File: src/rtl/interrupt_controller_if.sv
// Core-side bundle of the interrupt controller: event sources, pc feed, eret, mask write and redirect/status outputs.
interface interrupt_controller_if;
    logic        timer_irq;
    logic        uart_irq;
    logic        core_hazard;
    logic        pc_overflow;
    logic        alu_overflow;
    logic [31:0] pc;
    logic [31:0] pc_next;
    logic        eret;
    logic        cfg_we;
    logic [1:0]  cfg_wdata;
    logic        redirect;
    logic [31:0] redirect_pc;
    logic [31:0] epc;
    logic [2:0]  cause;
    logic        in_kernel;
    logic [1:0]  pending;
    logic        double_fault;

    modport slave (
        input  timer_irq, uart_irq, core_hazard, pc_overflow, alu_overflow,
        input  pc, pc_next, eret, cfg_we, cfg_wdata,
        output redirect, redirect_pc, epc, cause, in_kernel, pending, double_fault
    );

    modport master (
        output timer_irq, uart_irq, core_hazard, pc_overflow, alu_overflow,
        output pc, pc_next, eret, cfg_we, cfg_wdata,
        input  redirect, redirect_pc, epc, cause, in_kernel, pending, double_fault
    );
endinterface

File: src/rtl/interrupt_controller.sv
// RUN/KERNEL interrupt and exception controller; redirect is combinational in the event cycle, state lands on the next edge.
// No backpressure: the core must take redirect_pc whenever redirect is high.
module interrupt_controller #(
    parameter logic [31:0] IRQ_VECTOR = 32'h80000004,
    parameter logic [31:0] EXC_VECTOR = 32'h80000008
) (
    input  logic                 clk,
    input  logic                 reset,
    interrupt_controller_if.slave bus
);
    typedef enum logic {ST_RUN = 1'b0, ST_KERNEL = 1'b1} state_t;

    state_t      r_state;
    logic [1:0]  r_irq_q;
    logic [1:0]  r_pending;
    logic [1:0]  r_mask;
    logic [31:0] r_epc;
    logic [2:0]  r_cause;
    logic        r_double_fault;

    logic [1:0]  w_irq;
    logic [1:0]  w_irq_rise;
    logic [1:0]  w_eligible;
    logic [1:0]  w_service_clr;
    logic        w_exc;
    logic        w_take_exc;
    logic        w_take_irq;
    logic        w_take_eret;
    logic        w_redirect;
    logic [2:0]  w_exc_cause;
    logic [31:0] w_redirect_pc;

    assign w_irq      = {bus.uart_irq, bus.timer_irq};
    assign w_irq_rise = w_irq & ~r_irq_q;
    assign w_eligible = r_pending & r_mask;
    assign w_exc      = bus.core_hazard | bus.pc_overflow | bus.alu_overflow;

    assign w_take_exc  = (r_state == ST_RUN) && w_exc;
    assign w_take_irq  = (r_state == ST_RUN) && !w_exc && (|w_eligible);
    assign w_take_eret = (r_state == ST_KERNEL) && bus.eret;
    // Gated by reset so nothing escapes while an abandoned handler is being torn down.
    assign w_redirect  = !reset && (w_take_exc || w_take_irq || w_take_eret);

    always_comb begin
        w_exc_cause = 3'd0;
        if (bus.core_hazard)       w_exc_cause = 3'd1;
        else if (bus.pc_overflow)  w_exc_cause = 3'd2;
        else if (bus.alu_overflow) w_exc_cause = 3'd3;
    end

    always_comb begin
        w_service_clr = 2'b00;
        if (w_take_irq) w_service_clr = w_eligible[0] ? 2'b01 : 2'b10;
    end

    always_comb begin
        w_redirect_pc = bus.pc_next;
        if (w_redirect) begin
            if (w_take_exc)      w_redirect_pc = EXC_VECTOR;
            else if (w_take_irq) w_redirect_pc = IRQ_VECTOR;
            else                 w_redirect_pc = r_epc;
        end
    end

    always_ff @(posedge clk or posedge reset) begin
        if (reset) begin
            r_state        <= ST_RUN;
            r_irq_q        <= 2'b00;
            r_pending      <= 2'b00;
            r_mask         <= 2'b11;
            r_epc          <= 32'd0;
            r_cause        <= 3'd0;
            r_double_fault <= 1'b0;
        end else begin
            r_irq_q   <= w_irq;
            // A fresh edge on the serviced source re-arms it in the same cycle.
            r_pending <= (r_pending & ~w_service_clr) | w_irq_rise;
            if (bus.cfg_we) r_mask <= bus.cfg_wdata;
            case (r_state)
                ST_RUN: begin
                    if (w_take_exc) begin
                        r_epc   <= bus.pc;
                        r_cause <= w_exc_cause;
                        r_state <= ST_KERNEL;
                    end else if (w_take_irq) begin
                        r_epc   <= bus.pc_next;
                        r_cause <= w_service_clr[0] ? 3'd4 : 3'd5;
                        r_state <= ST_KERNEL;
                    end
                end
                ST_KERNEL: begin
                    if (w_exc)    r_double_fault <= 1'b1;
                    if (bus.eret) r_state        <= ST_RUN;
                end
                default: r_state <= ST_RUN;
            endcase
        end
    end

    assign bus.redirect     = w_redirect;
    assign bus.redirect_pc  = w_redirect_pc;
    assign bus.epc          = r_epc;
    assign bus.cause        = r_cause;
    assign bus.in_kernel    = (r_state == ST_KERNEL);
    assign bus.pending      = r_pending;
    assign bus.double_fault = r_double_fault;
endmodule

File: src/flat_wrapper.sv
// flat-port wrapper written by rule: the top's interface ports become plain ports
module interrupt_controller_flat 
#(
    parameter logic [31:0] IRQ_VECTOR = 32'h80000004,
    parameter logic [31:0] EXC_VECTOR = 32'h80000008
)
  (clk, reset, bus_timer_irq, bus_uart_irq, bus_core_hazard, bus_pc_overflow, bus_alu_overflow, bus_pc, bus_pc_next, bus_eret, bus_cfg_we, bus_cfg_wdata, bus_redirect, bus_redirect_pc, bus_epc, bus_cause, bus_in_kernel, bus_pending, bus_double_fault);
  interrupt_controller_if bus_i ();
  input  logic clk;
  input  logic reset;
  input wire logic [$bits(bus_i.timer_irq)-1:0] bus_timer_irq;
  input wire logic [$bits(bus_i.uart_irq)-1:0] bus_uart_irq;
  input wire logic [$bits(bus_i.core_hazard)-1:0] bus_core_hazard;
  input wire logic [$bits(bus_i.pc_overflow)-1:0] bus_pc_overflow;
  input wire logic [$bits(bus_i.alu_overflow)-1:0] bus_alu_overflow;
  input wire logic [$bits(bus_i.pc)-1:0] bus_pc;
  input wire logic [$bits(bus_i.pc_next)-1:0] bus_pc_next;
  input wire logic [$bits(bus_i.eret)-1:0] bus_eret;
  input wire logic [$bits(bus_i.cfg_we)-1:0] bus_cfg_we;
  input wire logic [$bits(bus_i.cfg_wdata)-1:0] bus_cfg_wdata;
  output wire logic [$bits(bus_i.redirect)-1:0] bus_redirect;
  output wire logic [$bits(bus_i.redirect_pc)-1:0] bus_redirect_pc;
  output wire logic [$bits(bus_i.epc)-1:0] bus_epc;
  output wire logic [$bits(bus_i.cause)-1:0] bus_cause;
  output wire logic [$bits(bus_i.in_kernel)-1:0] bus_in_kernel;
  output wire logic [$bits(bus_i.pending)-1:0] bus_pending;
  output wire logic [$bits(bus_i.double_fault)-1:0] bus_double_fault;
  assign bus_i.timer_irq = bus_timer_irq;
  assign bus_i.uart_irq = bus_uart_irq;
  assign bus_i.core_hazard = bus_core_hazard;
  assign bus_i.pc_overflow = bus_pc_overflow;
  assign bus_i.alu_overflow = bus_alu_overflow;
  assign bus_i.pc = bus_pc;
  assign bus_i.pc_next = bus_pc_next;
  assign bus_i.eret = bus_eret;
  assign bus_i.cfg_we = bus_cfg_we;
  assign bus_i.cfg_wdata = bus_cfg_wdata;
  assign bus_redirect = bus_i.redirect;
  assign bus_redirect_pc = bus_i.redirect_pc;
  assign bus_epc = bus_i.epc;
  assign bus_cause = bus_i.cause;
  assign bus_in_kernel = bus_i.in_kernel;
  assign bus_pending = bus_i.pending;
  assign bus_double_fault = bus_i.double_fault;
  interrupt_controller #(.IRQ_VECTOR(IRQ_VECTOR), .EXC_VECTOR(EXC_VECTOR)) u_core (.clk(clk), .reset(reset), .bus(bus_i));
endmodule
File: config.mk
export PLATFORM = asap7
export DESIGN_NAME = interrupt_controller_flat
export DESIGN_NICKNAME = d
export VERILOG_FILES = /design/src/rtl/interrupt_controller_if.sv /design/src/rtl/interrupt_controller.sv /design/src/flat_wrapper.sv
export SDC_FILE = /design/constraint.sdc
export NUM_CORES = 1
export LEC_CHECK = 0
export BUFFER_PORTS_ARGS = -buffer_cell BUFx2_ASAP7_75t_R
export CAP_MARGIN = 20
export CORE_MARGIN = 0.5
export CORE_UTILIZATION = 40
export CORNER = TC
export CTS_BUF_LIST = BUFx8_ASAP7_75t_R BUFx16f_ASAP7_75t_R
export DETAILED_ROUTE_END_ITERATION = 8
export GPL_ROUTABILITY_DRIVEN = 0
export GPL_TIMING_DRIVEN = 0
export PLACE_DENSITY = 0.72
export REMOVE_ABC_BUFFERS = 1
export SLEW_MARGIN = 20
export SYNTH_ARGS = -nofsm -noshare
export SYNTH_HDL_FRONTEND = slang
export SYNTH_SLANG_ARGS = --single-unit
File: constraint.sdc
# times in ps, capacitances in fF
create_clock -name clk -period 1380 [get_ports clk]
set_clock_uncertainty 15 [all_clocks]
set_input_delay 414 -clock clk [delete_from_list [all_inputs] [get_ports clk]]
set_output_delay 414 -clock clk [all_outputs]
set_load 1 [all_outputs]
==> results.toml <==
[clocking]
htreeDepth = 2
cts_setup_buffers = 0
cts_tree = "built"
cts.clk_slew.worst_paths_ps = 16
ctsLongestPathBuffers = 2
cts.sink_count = 43
clk_latency_ps = 48
cts-buffers-inserted = 5
hold_buffers_post_cts = 0
post_cts_resize_count = 0
clock-root-buffer = "BUFx8"

[worst_setup_path]
timing.critical_path.fanout_max = 32
worstPathArrival_ps = 657
cp_top_family = "compound AO/OA/AOI/OAI gates"
timing.critical_path.buf_inv = 4
critPathRequiredTime_ps = 951
crit_top_cell = "BUFx2"
worstPathCellList = "BUFx2 > INVx2 > BUFx12f > OA21x2 > OAI21x1 > AO22x1 > BUFx2"
cpPeakStageDelay_ps = 67
crit_path_top_delay_cell = "OAI21x1"
timing_worst_setup_path_type = "input pin to output pin"
nature_of_the_critical_path_startpoint = "input pin"
end_kind = "output pin"

[die]
num_ports = 147
die_x_um = 10.4
rows = 34
floorplan.die_area_um2 = 108
die_height_um = 10.4
initial_cell_density_of_the_core = 0.413
core_area_um2 = 85.8

[drt]
wire_per_inst_um = 1.82
remaining_drc_errors = 0
length_of_the_first_detailed_routing_pass_in_iterations = 3
drt_iter0_drc = 60
vias_per_cell = 6.54
ant_nets = 0
routed_wirelength_um = 896
vias = 3224

[timing]
period_share = 0.787
post_layout_worst_setup_margin_ps = 294
finalCriticalPeriod_ps = 1086
report.final.hold_viol_count = 0
rsz0062_at_grt = "no"
fmax_ghz = 0.921
max_slew.worst_pin.slew_ps = 215
slew_viol_final = 0
final_setup_viols = 0
slew-limit-headroom = 0.328
fin_setup_tns_ps = 0

[logic_synthesis]
yosys_warnings = 1
yosysSeqAreaShare = 0.460
synth_flop_cell = "DFFASRHQNx1"
ys_async_sr_fraction = 1.00
syn-cell-area_um2 = 35.4
synth.ff_latch_count = 43
synthesis.instances = 243
post_synth_num_cell_types = 26
syn-mean-instance-area_um2 = 0.146

[finish]
final.fill_count = 497
layout_commonest_cell = "BUFx2"
design.final.nets = 499
diodes = 0
seqCellArea_um2 = 16.3
multiInputGateArea_um2 = 14.8
area_growth_syn_to_layout_pct = 41.3
layout.cells.most_common_list = "146 x BUFx2, 48 x INVx1, 43 x DFFASRHQNx1, 43 x TIEHIx1, 32 x AO32x1"
final_layout_size_suffix_gt1_frac = 0.473

[place]
placement.setup.worst_slack_ps = 282
post-dp-hpwl_um = 649
buffer_ports.inserted = 146

[job]
max_capacitance_violation_total = 0

[global_route]
grt_start_max_net_pins = 38
number_of_global_route_vias_before_repair = 3170
grt.overflow.total = 0
grt_first_pass_wirelength_mm = 1.42
track_usage = 0.0993

[power_and_ir_drop]
power_density_nw_per_um2 = 2070
p_leak_uw = 0.0339
ir_worst_vdd_mv = 0.738

[worst_hold_path]
worstHoldPathType = "flop to flop"

[run_status]
status = "completed"
==> layer usage <==
metal,up-vias,global-route usage,wire length (µm),share of wire
M1,1200,-,-,-
M2,1676,0.208,312,0.35
M3,273,0.199,416,0.46
M4,75,0.0496,120,0.13
M5,0,0.0319,46,0.051
M6,0,0,0,0
M7,-,0,0,0
==> metrics by stage <==
stage               cells  utilization  area (µm²)  total power [µW]  hold WS [ps]
floorplan             264            -        35.1              62.1          41.1
global placement      478        0.557        47.7              78.0          43.3
detailed placement    483        0.568        48.7              79.2          45.0
CTS                   491        0.580        49.7               104          44.7
global route          493        0.583        50.0               107          45.3
finish                493        0.583        50.0               103          44.2
==> cell type report <==
cell class / instances / share of cell area
Inverter: 48 / 0.0425
Multi-Input combinational cell: 130 / 0.296
Tie cell: 43 / 0.0376
Tap cell: 68 / 0.0396
Clock buffer: 5 / 0.0175
Timing Repair Buffer: 153 / 0.238
Sequential cell: 43 / 0.326
Clock inverter: 3 / 0.00291
==> report_power, final <==
group | internal (µW) | switching [µW] | leakage, µW
Combinational | 20.1 | 18.1 | 0.0250
Clock | 12.8 | 11.9 | 0.00130
Sequential | 38.2 | 2.30 | 0.00757
Total | 71.1 | 32.3 | 0.0339
==> worst paths after layout <==
kind                                           start                   to  slack (ps)  depth (start not counted)
worst min-delay path               u_core.bus.epc[3]    u_core.bus.epc[3]          44                          1
worst max-delay path                           reset  bus_redirect_pc[26]         294                          7
worst min register to register     u_core.bus.epc[3]    u_core.bus.epc[3]          44                          1
min in group asynchronous                      reset  u_core.bus.cause[0]         359                          2
max in group asynchronous                      reset   u_core.bus.epc[25]         916                          4
worst max register to register  u_core.bus.in_kernel    u_core.bus.epc[6]        1049                          4
==> kinds of logic (layout without fill, tap and decap cells) <==
logic type	count (synthesis)	after routing	synth area share
AOI/OAI and AO/OA	116	116	0.377
DFF	43	43	0.460
buffers and inverters	69	209	0.120
and+or+nand+nor	14	14	0.0420
other	1	43	0.00124
==> state kept, by name, summed over array words and instances, names as in the netlist <==
register and flops:
u_core.r_mask 2, u_core.bus.in_kernel 1, u_core.r_irq_q 2, u_core.bus.double_fault 1
u_core.bus.cause 3, u_core.bus.epc 32, u_core.bus.pending 2
==> synthesized netlist by cell type (2+ instances only) <==
master / count / share of area
OA21x2: 6 / 0.017
OR3x1: 2 / 0.0049
AO21x2: 25 / 0.072
BUFx2: 12 / 0.025
OA211x2: 3 / 0.0099
DFFASRHQNx1: 43 / 0.46
INVx1: 47 / 0.058
AO32x1: 32 / 0.11
AOI21x1: 3 / 0.0099
AND3x1: 2 / 0.0049
AO22x1: 29 / 0.11
AO21x1: 12 / 0.030
BUFx6f: 8 / 0.033
NAND2x1: 4 / 0.0099
OR2x2: 2 / 0.0049
NOR2x1: 2 / 0.0049
OAI21x1: 2 / 0.0066
No activity file was read; power rests on OpenSTA's default activity.
